<file path="config.mk">
export PLATFORM = ihp-sg13g2
export DESIGN_NAME = axi_atomic_arbiter
export DESIGN_NICKNAME = d
export VERILOG_FILES = /design/src/rtl/axi_arb_pkg.sv /design/src/rtl/rr_arbiter.sv /design/src/rtl/axi_atomic_arbiter.sv
export SDC_FILE = /design/constraint.sdc
export NUM_CORES = 1
export LEC_CHECK = 0
export ABC_AREA = 1
export BUFFER_PORTS_ARGS = -buffer_cell sg13g2_buf_4
export CORE_ASPECT_RATIO = 0.7
export CORE_MARGIN = 30
export CORE_UTILIZATION = 53
export CTS_CLUSTER_SIZE = 8
export DETAILED_ROUTE_END_ITERATION = 8
export PLACE_DENSITY_LB_ADDON = 0.15
export SYNTH_ARGS = -nofsm -noshare
export SYNTH_HDL_FRONTEND = slang
export SYNTH_SLANG_ARGS = --single-unit
export TNS_END_PERCENT = 10
</file>
<file path="constraint.sdc">
create_clock -name axi_aclk -period 7 [get_ports axi_aclk]
set_input_delay 0.7 -clock axi_aclk [delete_from_list [all_inputs] [get_ports axi_aclk]]
set_output_delay 0.7 -clock axi_aclk [all_outputs]
set_load 0.01 [all_outputs]
</file>
<file path="src/rtl/axi_arb_pkg.sv">
// Shared types and response codes for the atomic-aware AXI-lite arbiter.
package axi_arb_pkg;

    localparam logic [1:0] RESP_OKAY   = 2'b00;
    localparam logic [1:0] RESP_EXOKAY = 2'b01;
    localparam logic [1:0] RESP_SLVERR = 2'b10;

    typedef enum logic [2:0] {
        IDLE,
        WR_CHK,
        WR_ADDR,
        WR_WAIT,
        WR_RESP,
        RD_ADDR,
        RD_WAIT,
        RD_RESP
    } state_t;

    // A forwarded SC reports EXOKAY unless the RAM itself flagged an error.
    function automatic logic [1:0] sc_resp(input logic [1:0] ram_resp);
        return (ram_resp == RESP_OKAY) ? RESP_EXOKAY : ram_resp;
    endfunction

endpackage

</file>
<file path="src/rtl/rr_arbiter.sv">
// Round-robin requester selection with a rotating priority pointer.
module rr_arbiter #(
    parameter int N  = 2,
    parameter int IW = $clog2(N)
) (
    input  logic          clk,
    input  logic          rst,
    input  logic [N-1:0]  req,
    input  logic          advance,
    output logic [N-1:0]  gnt,
    output logic [IW-1:0] gnt_idx,
    output logic          gnt_any
);

    logic [IW-1:0] ptr_q, ptr_d;

    // First requester at or after the pointer, wrapping around.
    always_comb begin
        gnt     = '0;
        gnt_idx = '0;
        gnt_any = 1'b0;
        for (int i = 0; i < N; i++) begin
            if (!gnt_any && req[(int'(ptr_q) + i) % N]) begin
                gnt_any                        = 1'b1;
                gnt[(int'(ptr_q) + i) % N]     = 1'b1;
                gnt_idx                        = IW'((int'(ptr_q) + i) % N);
            end
        end
    end

    always_comb begin
        ptr_d = ptr_q;
        if (advance && gnt_any) begin
            ptr_d = (gnt_idx == IW'(N - 1)) ? '0 : gnt_idx + 1'b1;
        end
    end

    always_ff @(posedge clk or posedge rst) begin
        if (rst) begin
            ptr_q <= '0;
        end else begin
            ptr_q <= ptr_d;
        end
    end

endmodule

</file>
<file path="src/rtl/axi_atomic_arbiter.sv">
// Shares one AXI-lite RAM port between several cores, one transaction at a time,
// resolving LR/SC locally with one word-granular reservation per core.
module axi_atomic_arbiter
    import axi_arb_pkg::*;
#(
    parameter int DATA_WIDTH      = 32,
    parameter int ADDR_WIDTH      = 10,
    parameter int NUM_CORES       = 2,
    parameter int MASTER_ID_WIDTH = $clog2(NUM_CORES)
) (
    input  logic                               axi_aclk,
    input  logic                               axi_areset,
    input  logic [NUM_CORES-1:0]               s_awvalid,
    input  logic [NUM_CORES*ADDR_WIDTH-1:0]    s_awaddr,
    input  logic [NUM_CORES-1:0]               s_awlock,
    input  logic [NUM_CORES*DATA_WIDTH-1:0]    s_wdata,
    input  logic [NUM_CORES*DATA_WIDTH/8-1:0]  s_wstrb,
    output logic [NUM_CORES-1:0]               s_awready,
    output logic [NUM_CORES-1:0]               s_bvalid,
    input  logic [NUM_CORES-1:0]               s_bready,
    output logic [1:0]                         s_bresp,
    input  logic [NUM_CORES-1:0]               s_arvalid,
    input  logic [NUM_CORES*ADDR_WIDTH-1:0]    s_araddr,
    input  logic [NUM_CORES-1:0]               s_arlock,
    output logic [NUM_CORES-1:0]               s_arready,
    output logic [NUM_CORES-1:0]               s_rvalid,
    input  logic [NUM_CORES-1:0]               s_rready,
    output logic [DATA_WIDTH-1:0]              s_rdata,
    output logic [1:0]                         s_rresp,
    output logic [ADDR_WIDTH-1:0]              m_awaddr,
    output logic [2:0]                         m_awprot,
    output logic                               m_awvalid,
    output logic [MASTER_ID_WIDTH-1:0]         m_awid,
    output logic                               m_awlock,
    input  logic                               m_awready,
    output logic [DATA_WIDTH-1:0]              m_wdata,
    output logic [DATA_WIDTH/8-1:0]            m_wstrb,
    output logic                               m_wvalid,
    input  logic                               m_wready,
    input  logic [1:0]                         m_bresp,
    input  logic                               m_bvalid,
    input  logic [MASTER_ID_WIDTH-1:0]         m_bid,
    output logic                               m_bready,
    output logic [ADDR_WIDTH-1:0]              m_araddr,
    output logic [2:0]                         m_arprot,
    output logic                               m_arvalid,
    output logic [MASTER_ID_WIDTH-1:0]         m_arid,
    output logic                               m_arlock,
    input  logic                               m_arready,
    input  logic [DATA_WIDTH-1:0]              m_rdata,
    input  logic [1:0]                         m_rresp,
    input  logic                               m_rvalid,
    input  logic [MASTER_ID_WIDTH-1:0]         m_rid,
    output logic                               m_rready,
    output logic [NUM_CORES-1:0]               core_block,
    output state_t                             dbg_state
);

    localparam int IW = MASTER_ID_WIDTH;
    localparam int WA = ADDR_WIDTH - 2;
    localparam int SW = DATA_WIDTH / 8;

    // Handshakes: a transfer happens on the rising edge where valid and ready are
    // both high; valid and its payload stay stable until then. s_awready/s_arready
    // are single-cycle accept pulses, so a core drops its valid after seeing one.

    state_t                         state_q, state_d;
    logic [IW-1:0]                  gnt_q, gnt_d;
    logic [ADDR_WIDTH-1:0]          aw_addr_q, aw_addr_d, ar_addr_q, ar_addr_d;
    logic [DATA_WIDTH-1:0]          w_data_q, w_data_d, rdata_q, rdata_d;
    logic [SW-1:0]                  w_strb_q, w_strb_d;
    logic                           aw_lock_q, aw_lock_d, ar_lock_q, ar_lock_d;
    logic                           aw_done_q, aw_done_d, w_done_q, w_done_d;
    logic [1:0]                     resp_q, resp_d;
    logic [NUM_CORES-1:0]           resv_vld_q, resv_vld_d;
    logic [NUM_CORES-1:0][WA-1:0]   resv_addr_q, resv_addr_d;

    logic [NUM_CORES-1:0]           req, arb_gnt, cur_gnt;
    logic [IW-1:0]                  arb_idx;
    logic                           arb_any;

    assign req = s_awvalid | s_arvalid;

    rr_arbiter #(.N(NUM_CORES), .IW(IW)) u_rr (
        .clk     (axi_aclk),
        .rst     (axi_areset),
        .req     (req),
        .advance (state_q == IDLE),
        .gnt     (arb_gnt),
        .gnt_idx (arb_idx),
        .gnt_any (arb_any)
    );

    assign m_awaddr  = aw_addr_q;
    assign m_awprot  = 3'b000;
    assign m_awid    = gnt_q;
    assign m_awlock  = 1'b0;
    assign m_wdata   = w_data_q;
    assign m_wstrb   = w_strb_q;
    assign m_araddr  = ar_addr_q;
    assign m_arprot  = 3'b000;
    assign m_arid    = gnt_q;
    assign m_arlock  = 1'b0;
    assign dbg_state = state_q;

    always_comb begin
        cur_gnt = '0;
        if (state_q == IDLE) begin
            cur_gnt = arb_gnt;
        end else begin
            cur_gnt[gnt_q] = 1'b1;
        end
        core_block = req & ~cur_gnt;
    end

    always_comb begin
        state_d     = state_q;
        gnt_d       = gnt_q;
        aw_addr_d   = aw_addr_q;
        w_data_d    = w_data_q;
        w_strb_d    = w_strb_q;
        aw_lock_d   = aw_lock_q;
        ar_addr_d   = ar_addr_q;
        ar_lock_d   = ar_lock_q;
        aw_done_d   = aw_done_q;
        w_done_d    = w_done_q;
        resp_d      = resp_q;
        rdata_d     = rdata_q;
        resv_vld_d  = resv_vld_q;
        resv_addr_d = resv_addr_q;
        s_awready   = '0;
        s_arready   = '0;
        s_bvalid    = '0;
        s_rvalid    = '0;
        s_bresp     = 2'b00;
        s_rresp     = 2'b00;
        s_rdata     = '0;
        m_awvalid   = 1'b0;
        m_wvalid    = 1'b0;
        m_bready    = 1'b0;
        m_arvalid   = 1'b0;
        m_rready    = 1'b0;

        case (state_q)
            IDLE: begin
                if (arb_any) begin
                    gnt_d = arb_idx;
                    if (s_awvalid[arb_idx]) begin
                        s_awready = arb_gnt;
                        aw_addr_d = s_awaddr[int'(arb_idx)*ADDR_WIDTH +: ADDR_WIDTH];
                        w_data_d  = s_wdata[int'(arb_idx)*DATA_WIDTH +: DATA_WIDTH];
                        w_strb_d  = s_wstrb[int'(arb_idx)*SW +: SW];
                        aw_lock_d = s_awlock[arb_idx];
                        state_d   = WR_CHK;
                    end else begin
                        s_arready = arb_gnt;
                        ar_addr_d = s_araddr[int'(arb_idx)*ADDR_WIDTH +: ADDR_WIDTH];
                        ar_lock_d = s_arlock[arb_idx];
                        state_d   = RD_ADDR;
                    end
                end
            end
            WR_CHK: begin
                aw_done_d = 1'b0;
                w_done_d  = 1'b0;
                if (aw_lock_q && aw_addr_q[1:0] != 2'b00) begin
                    resp_d  = RESP_SLVERR;
                    state_d = WR_RESP;
                end else if (aw_lock_q && (!resv_vld_q[gnt_q] ||
                             resv_addr_q[gnt_q] != aw_addr_q[ADDR_WIDTH-1:2])) begin
                    // Failed SC: dropped, and the requester loses its reservation.
                    resp_d             = RESP_OKAY;
                    resv_vld_d[gnt_q]  = 1'b0;
                    state_d            = WR_RESP;
                end else begin
                    state_d = WR_ADDR;
                end
            end
            WR_ADDR: begin
                m_awvalid = !aw_done_q;
                m_wvalid  = !w_done_q;
                aw_done_d = aw_done_q | m_awready;
                w_done_d  = w_done_q | m_wready;
                if (aw_done_d && w_done_d) begin
                    state_d = WR_WAIT;
                end
            end
            WR_WAIT: begin
                m_bready = 1'b1;
                if (m_bvalid && m_bid == gnt_q) begin
                    resp_d = aw_lock_q ? sc_resp(m_bresp) : m_bresp;
                    // Any reservation on the written word is now stale, the writer's included.
                    for (int i = 0; i < NUM_CORES; i++) begin
                        if (resv_addr_q[i] == aw_addr_q[ADDR_WIDTH-1:2]) begin
                            resv_vld_d[i] = 1'b0;
                        end
                    end
                    state_d = WR_RESP;
                end
            end
            WR_RESP: begin
                s_bvalid[gnt_q] = 1'b1;
                s_bresp         = resp_q;
                if (s_bready[gnt_q]) begin
                    state_d = IDLE;
                end
            end
            RD_ADDR: begin
                m_arvalid = 1'b1;
                if (m_arready) begin
                    state_d = RD_WAIT;
                end
            end
            RD_WAIT: begin
                m_rready = 1'b1;
                if (m_rvalid && m_rid == gnt_q) begin
                    rdata_d = m_rdata;
                    resp_d  = m_rresp;
                    if (ar_lock_q) begin
                        resv_vld_d[gnt_q]  = 1'b1;
                        resv_addr_d[gnt_q] = ar_addr_q[ADDR_WIDTH-1:2];
                    end
                    state_d = RD_RESP;
                end
            end
            RD_RESP: begin
                s_rvalid[gnt_q] = 1'b1;
                s_rdata         = rdata_q;
                s_rresp         = resp_q;
                if (s_rready[gnt_q]) begin
                    state_d = IDLE;
                end
            end
            default: state_d = IDLE;
        endcase
    end

    always_ff @(posedge axi_aclk or posedge axi_areset) begin
        if (axi_areset) begin
            state_q     <= IDLE;
            gnt_q       <= '0;
            aw_addr_q   <= '0;
            w_data_q    <= '0;
            w_strb_q    <= '0;
            aw_lock_q   <= 1'b0;
            ar_addr_q   <= '0;
            ar_lock_q   <= 1'b0;
            aw_done_q   <= 1'b0;
            w_done_q    <= 1'b0;
            resp_q      <= 2'b00;
            rdata_q     <= '0;
            resv_vld_q  <= '0;
            resv_addr_q <= '0;
        end else begin
            state_q     <= state_d;
            gnt_q       <= gnt_d;
            aw_addr_q   <= aw_addr_d;
            w_data_q    <= w_data_d;
            w_strb_q    <= w_strb_d;
            aw_lock_q   <= aw_lock_d;
            ar_addr_q   <= ar_addr_d;
            ar_lock_q   <= ar_lock_d;
            aw_done_q   <= aw_done_d;
            w_done_q    <= w_done_d;
            resp_q      <= resp_d;
            rdata_q     <= rdata_d;
            resv_vld_q  <= resv_vld_d;
            resv_addr_q <= resv_addr_d;
        end
    end

endmodule
</file>
==> results of run 1 <==
state kept, by name, summed over array words and instances, names as in the netlist, 2 cells and up:
name and flops:
m_wdata 32, rdata_q 32, resv_addr_q 16, m_araddr 10, m_awaddr 10, m_wstrb 4, dbg_state 3, resp_q 2
resv_vld_q 2
per-stage QoR:
step / setup slack, ns / instances / hold WS [ns] / util, % / instance area (um2)
detailed placement: 4.43 / 998 / 0.288 / 75.2 / 15200
floorplan: 4.09 / 697 / 0.266 / - / 11100
finish: 4.75 / 1058 / 0.291 / 83.0 / 16700
CTS: 4.74 / 1058 / 0.296 / 83.0 / 16700
global route: 4.58 / 1058 / 0.313 / 83.0 / 16700
global placement: 4.60 / 998 / 0.283 / 75.2 / 15200
where the power goes:
part	switching, W	total [W]	internal (W)
Combinational	0.000536	0.00107	0.000533
Sequential	0.000156	0.00149	0.00134
Clock	0.000269	0.000950	0.000681
Total	0.000962	0.00351	0.00255
kinds of logic after synthesis:
kind of cell           count (synthesis)  synth area share [%]
AND/OR/NAND/NOR                      281                  21.3
AO/OA/AOI/OAI                        162                  13.5
flip-flops                           117                  51.9
buffers and inverters                 86                  6.59
multiplexers                          29                  4.77
XOR/XNOR                              14                  1.84
other                                  1                0.0658
cell type report:
class | instances | share of cell area (%)
Multi-Input combinational cell | 486 | 27.3
Tie cell | 8 | 0.347
Clock buffer | 49 | 9.00
Sequential cell | 117 | 34.3
Timing Repair Buffer | 350 | 27.4
Inverter | 37 | 1.31
Clock inverter | 11 | 0.358
cells in the mapped netlist, drive strengths merged:
library cell  number
a21oi             76
a221oi             2
a22oi              1
and2               1
buf               49
dfrbpq           117
inv               37
mux2              29
nand2             51
nand2b            60
nand3             12
nand3b             2
nand4              2
nor2             106
nor2b             34
nor3              12
nor4               1
o21ai             83
tielo              1
xnor2             12
xor2               2
worst max path at each step:
stage                 start     endpoint  slack, ns  depth (start not counted)
4_1_cts        dbg_state[1]  s_rdata[22]       4.74                          7
3_3_place_gp   s_awvalid[0]  m_wdata[19]       4.60                         13
3_5_place_dp   s_awvalid[0]  m_wdata[16]       4.43                         13
2_1_floorplan    axi_areset    ar_lock_q       4.09                          1
6_report       dbg_state[1]   s_rdata[9]       4.75                          7
5_1_grt        dbg_state[1]  s_rdata[25]       4.58                          7
layer usage:
layer   GRT usage, %  part of all wire (%)  wire [um]  vias to the layer above
Metal3          15.7                    40      14100                      217
Metal5             0                 0.011          4                        -
Metal2          29.2                    56      19800                     2941
Metal1             -                     -          -                     3071
Metal4         0.184                   3.7       1310                        4
worst register-to-register path: cells and delay by family (launching register included):
| kind | cells | stage delay (ns) |
|---|---|---|
| compound gates | 2 | 0.20 |
| flops | 1 | 0.26 |
| simple gates | 2 | 0.33 |
| buf+inv | 6 | 1.02 |
==> results.py, run 1 <==
metrics = {
    "layout": {
        "regArea_mm2": 0.00573,
        "drive_above_1_share_pct": 33.4,
        "fill_cells": 727,
        "multiInputGateArea_mm2": 0.00457,
        "layout_commonest_cell": "buf_4",
        "nets": 1218,
        "area_growth_pct": 51.5,
        "antenna_cells": 0,
        "layout_common_cells": "buf_4, dfrbpq_1, nor2_1",
    },
    "drt": {
        "vias": 6233,
        "routed_via_density": 5.89,
        "route.detailed.wl_per_inst_um": 33.3,
        "wirelength_um": 35200,
        "drt_iter0_markers": 370,
        "ant_nets": 0,
        "drtPass1Iterations": 5,
        "drc": 0,
    },
    "placed_design": {
        "gp_congestion": 0.615,
        "io_buffers": 280,
        "hpwl_um": 29000,
    },
    "clock_network": {
        "cts_buffers": 49,
        "cts_tree": "done",
        "insertion_delay_ns": 0.37,
        "path_clk_slew_ns": 0.02,
        "h-tree-depth": 5,
        "cts_hold_buf": 0,
        "cts-resized-gates": 0,
        "cts_setup_buffers": 0,
        "cts_sinks": 117,
        "cts-root-buf": "buf_8",
        "clock_path_buffers": 3,
    },
    "global_route": {
        "gr-usage-all-layers_pct": 10.9,
        "grt_pass1_wl_um": 50800,
        "grt_pass1_vias": 6401,
        "grt_max_degree": 17,
        "grt.overflow.total": 0,
        "antenna_found_initial": 0,
    },
    "setup_path": {
        "cp.buffers_inverters": 4,
        "timing.rr.start": "dbg_state[1]",
        "reg2reg_to": "m_wdata[16]",
        "path_cells": "nand2_2 > inv_2 > nand2_1 > buf_1 > buf_1 > nor2b_1 > buf_4",
        "critPathKind": "reg2out",
        "startpoint_type": "flip-flop",
        "endpoint_kind": "output port",
        "ff2ff_setup_slack_ns": 5.07,
        "slowest_delay_ns": 0.29,
        "cp.required_ns": 6.30,
        "cp_max_fo": 8,
        "critPathSlowestCell": "dfrbpq_1",
        "cp_top_family": "buffers and inverters",
        "arrival_ns": 1.55,
        "worstRegToRegCells": 10,
        "cp_common_cell": "buf_1",
    },
    "timing": {
        "setup_tns_ns": 0,
        "finalClockSkew_ns": 0.00505,
        "rsz0062_at_grt": "false",
        "setup_viol": 0,
        "worst_pin_slew_ns": 0.250,
        "fanout_violations": 1,
        "finalHoldViolations": 0,
        "timing.fmax_ghz": 0.444,
        "slew_headroom_pct": 90.0,
        "finalMaxSlewViolations": 0,
        "period_needed_ns": 2.25,
        "fin_crit_sh_pct": 32.2,
    },
    "status": {
        "status": "finished, violations left",
        "failed_checks": "max-fanout violations",
    },
    "yosys": {
        "yosys_warnings": 1,
        "ys_seq_elements": 117,
        "synthCells": 690,
        "synth_top_area_cell": "dfrbpq_1",
        "synth_top_area_share_pct": 51.9,
        "ys_types": 30,
        "yosysSeqAreaShare_pct": 51.9,
        "synth_area_mm2": 0.0110,
        "ys_top_cells_by_area": "dfrbpq_1, o21ai_1, nor2_1",
        "syn_avg_cell_area_um2": 16.0,
    },
    "pwr": {
        "power_density_mw_per_mm2": 210,
        "p_leak_nw": 395,
        "power.total_w": 0.00351,
        "ir_drop_v": 0.00272,
    },
    "worst_hold_path": {
        "hold_path_class": "reg2reg",
        "min-delay-start": "rdata_q[29]",
        "holdPathStages": 2,
        "min_to": "rdata_q[29]",
    },
    "floorplan": {
        "die_h_um": 181,
        "initial_utilization_pct": 54.8,
        "fp.dieW_um": 232,
        "coreArea_mm2": 0.0201,
        "n_tap_cell": 0,
        "dieArea_mm2": 0.0420,
        "rows": 31,
        "boundaryPins": 289,
    },
    "flow_run": {
        "drv_cap": 0,
    },
}
No activity file was read; power rests on OpenSTA's default activity.
==> run 2: changes to the inputs <==
CORE_UTILIZATION = 50   (was 53)
clock period = 2.1 ns   (was 7 ns; I/O delays follow)
==> run 2 against run 1 <==
The flow still finishes with violations (max-fanout violations). Final cell count rose by 0.66%. Sequential power grew to 3.3 times the previous value. Register-to-register slack got worse by 4.5 ns. Combinational power grew to 3.3 times the previous value. Design area rose by 0.38%. Die area rose by 4.2%. Critical path type unchanged. Largest cell class unchanged.
==> results.py, run 2 (synthesized netlist as in run 1, its figures left out) <==
metrics = {
    "timing": {
        "setup_tns_ns": 0,
        "finalClockSkew_ns": 0.00806,
        "layout_setup_ws_ns": 0.300,
        "worst_pin_slew_ns": 0.373,
        "rsz0062_at_grt": "false",
        "finalHoldViolations": 0,
        "finalMaxSlewViolations": 0,
        "timing.fmax_ghz": 0.555,
        "fanout_violations": 1,
        "period_needed_ns": 1.80,
        "fin_crit_sh_pct": 85.7,
        "setup_viol": 0,
        "holdWs_ns": 0.0301,
        "slew_headroom_pct": 85.1,
    },
    "global_route": {
        "grt.overflow.total": 0,
        "grt_pass1_vias": 6341,
        "grt_pass1_wl_um": 49500,
        "grt_max_degree": 17,
        "antenna_found_initial": 0,
        "gr-usage-all-layers_pct": 10.3,
    },
    "drt": {
        "routed_via_density": 5.72,
        "wirelength_um": 34200,
        "wl_metal4_um": 990,
        "wl_metal2_um": 19400,
        "route.detailed.wl_per_inst_um": 32.2,
        "drtPass1Iterations": 5,
        "vias": 6094,
        "wl_metal3_um": 13900,
        "ant_nets": 0,
        "drc": 0,
        "drt_iter0_markers": 372,
    },
    "placed_design": {
        "pre_cts_slack_ns": 0.486,
        "hpwl_um": 28800,
        "numPlacedInstances": 1005,
        "gp_congestion": 0.630,
        "io_buffers": 280,
    },
    "layout": {
        "drive_above_1_share_pct": 33.5,
        "area_growth_pct": 52.0,
        "layout_common_cells": "buf_4, dfrbpq_1, nor2_1",
        "antenna_cells": 0,
        "fill_cells": 840,
        "layout_commonest_cell": "buf_4",
        "nets": 1225,
        "fin_cells": 1065,
    },
    "flow_run": {
        "drv_cap": 0,
    },
    "floorplan": {
        "fp.dieW_um": 238,
        "dieArea_mm2": 0.0438,
        "n_tap_cell": 0,
        "die_h_um": 184,
        "boundaryPins": 289,
        "initial_utilization_pct": 51.5,
        "rows": 32,
        "coreArea_mm2": 0.0214,
    },
    "status": {
        "status": "finished, violations left",
        "failed_checks": "max-fanout violations",
    },
    "clock_network": {
        "path_clk_slew_ns": 0.02,
        "clock_path_buffers": 3,
        "cts_tree": "done",
        "insertion_delay_ns": 0.36,
        "cts_buffers": 49,
        "cts_hold_buf": 0,
        "cts_setup_buffers": 0,
        "cts-root-buf": "buf_8",
        "h-tree-depth": 5,
        "cts_sinks": 117,
        "cts-resized-gates": 0,
    },
    "setup_path": {
        "endpoint_kind": "output port",
        "arrival_ns": 1.59,
        "critPathKind": "reg2out",
        "cp_max_fo": 8,
        "startpoint_type": "flip-flop",
        "cp.required_ns": 1.89,
    },
    "pwr": {
        "power.total_w": 0.0117,
        "p_leak_nw": 470,
        "power_density_mw_per_mm2": 696,
        "ir_drop_v": 0.0309,
    },
    "worst_hold_path": {
        "hold_path_class": "in2reg",
    },
}
run 2: layout make-up:
cell class / count / area (um2) / area share, %
Sequential cell: 117 / 5730 / 34.2
Timing Repair Buffer: 357 / 4630 / 27.6
Multi-Input combinational cell: 486 / 4570 / 27.2
Clock buffer: 49 / 1500 / 8.96
Inverter: 37 / 221 / 1.32
Clock inverter: 11 / 59.9 / 0.357
Tie cell: 8 / 58.1 / 0.346
run 2: metal layers:
layer   vias to the layer above  global-route usage, %  part of all wire (%)
Metal4                        3                      0                   2.9
Metal3                      187                   15.2                    40
Metal2                     2809                   27.4                    57
Metal5                        -                      0                  0.12
Metal1                     3095                      -                     -
run 2: stage by stage:
stage	cell area [um2]	utilization, %
after floorplan	11100	-
final	16800	78.3
after global placement	15200	71.0
after global routing	16800	78.3
after CTS	16800	78.3
after detailed placement	15200	71.0
run 2: worst paths after layout:
path / end / slack [ns] / cells after the start / from
worst max-delay path: s_rdata[13] / 0.30 / 7 / dbg_state[1]
worst min-delay path: rdata_q[31] / 0.03 / 3 / m_rdata[31]
worst max register to register: m_wstrb[2] / 0.58 / 8 / dbg_state[1]
worst min register to register: resp_q[1] / 0.29 / 2 / resp_q[1]
max in group asynchronous: m_wdata[26] / 1.29 / 5 / axi_areset
min in group asynchronous: rdata_q[15] / 0.11 / 2 / axi_areset
run 2: report_power, final:
part	internal, W	switching [W]
Sequential	0.00446	0.000499
Clock	0.00227	0.000893
Combinational	0.00179	0.00176
run 2: critical path: stages, from the launching register on:
cell,delay (ns)
dfrbpq_1,0.29
nand2_2,0.09
inv_2,0.06
nand2_1,0.18
buf_1,0.20
buf_1,0.18
nor2b_1,0.10
buf_4,0.12
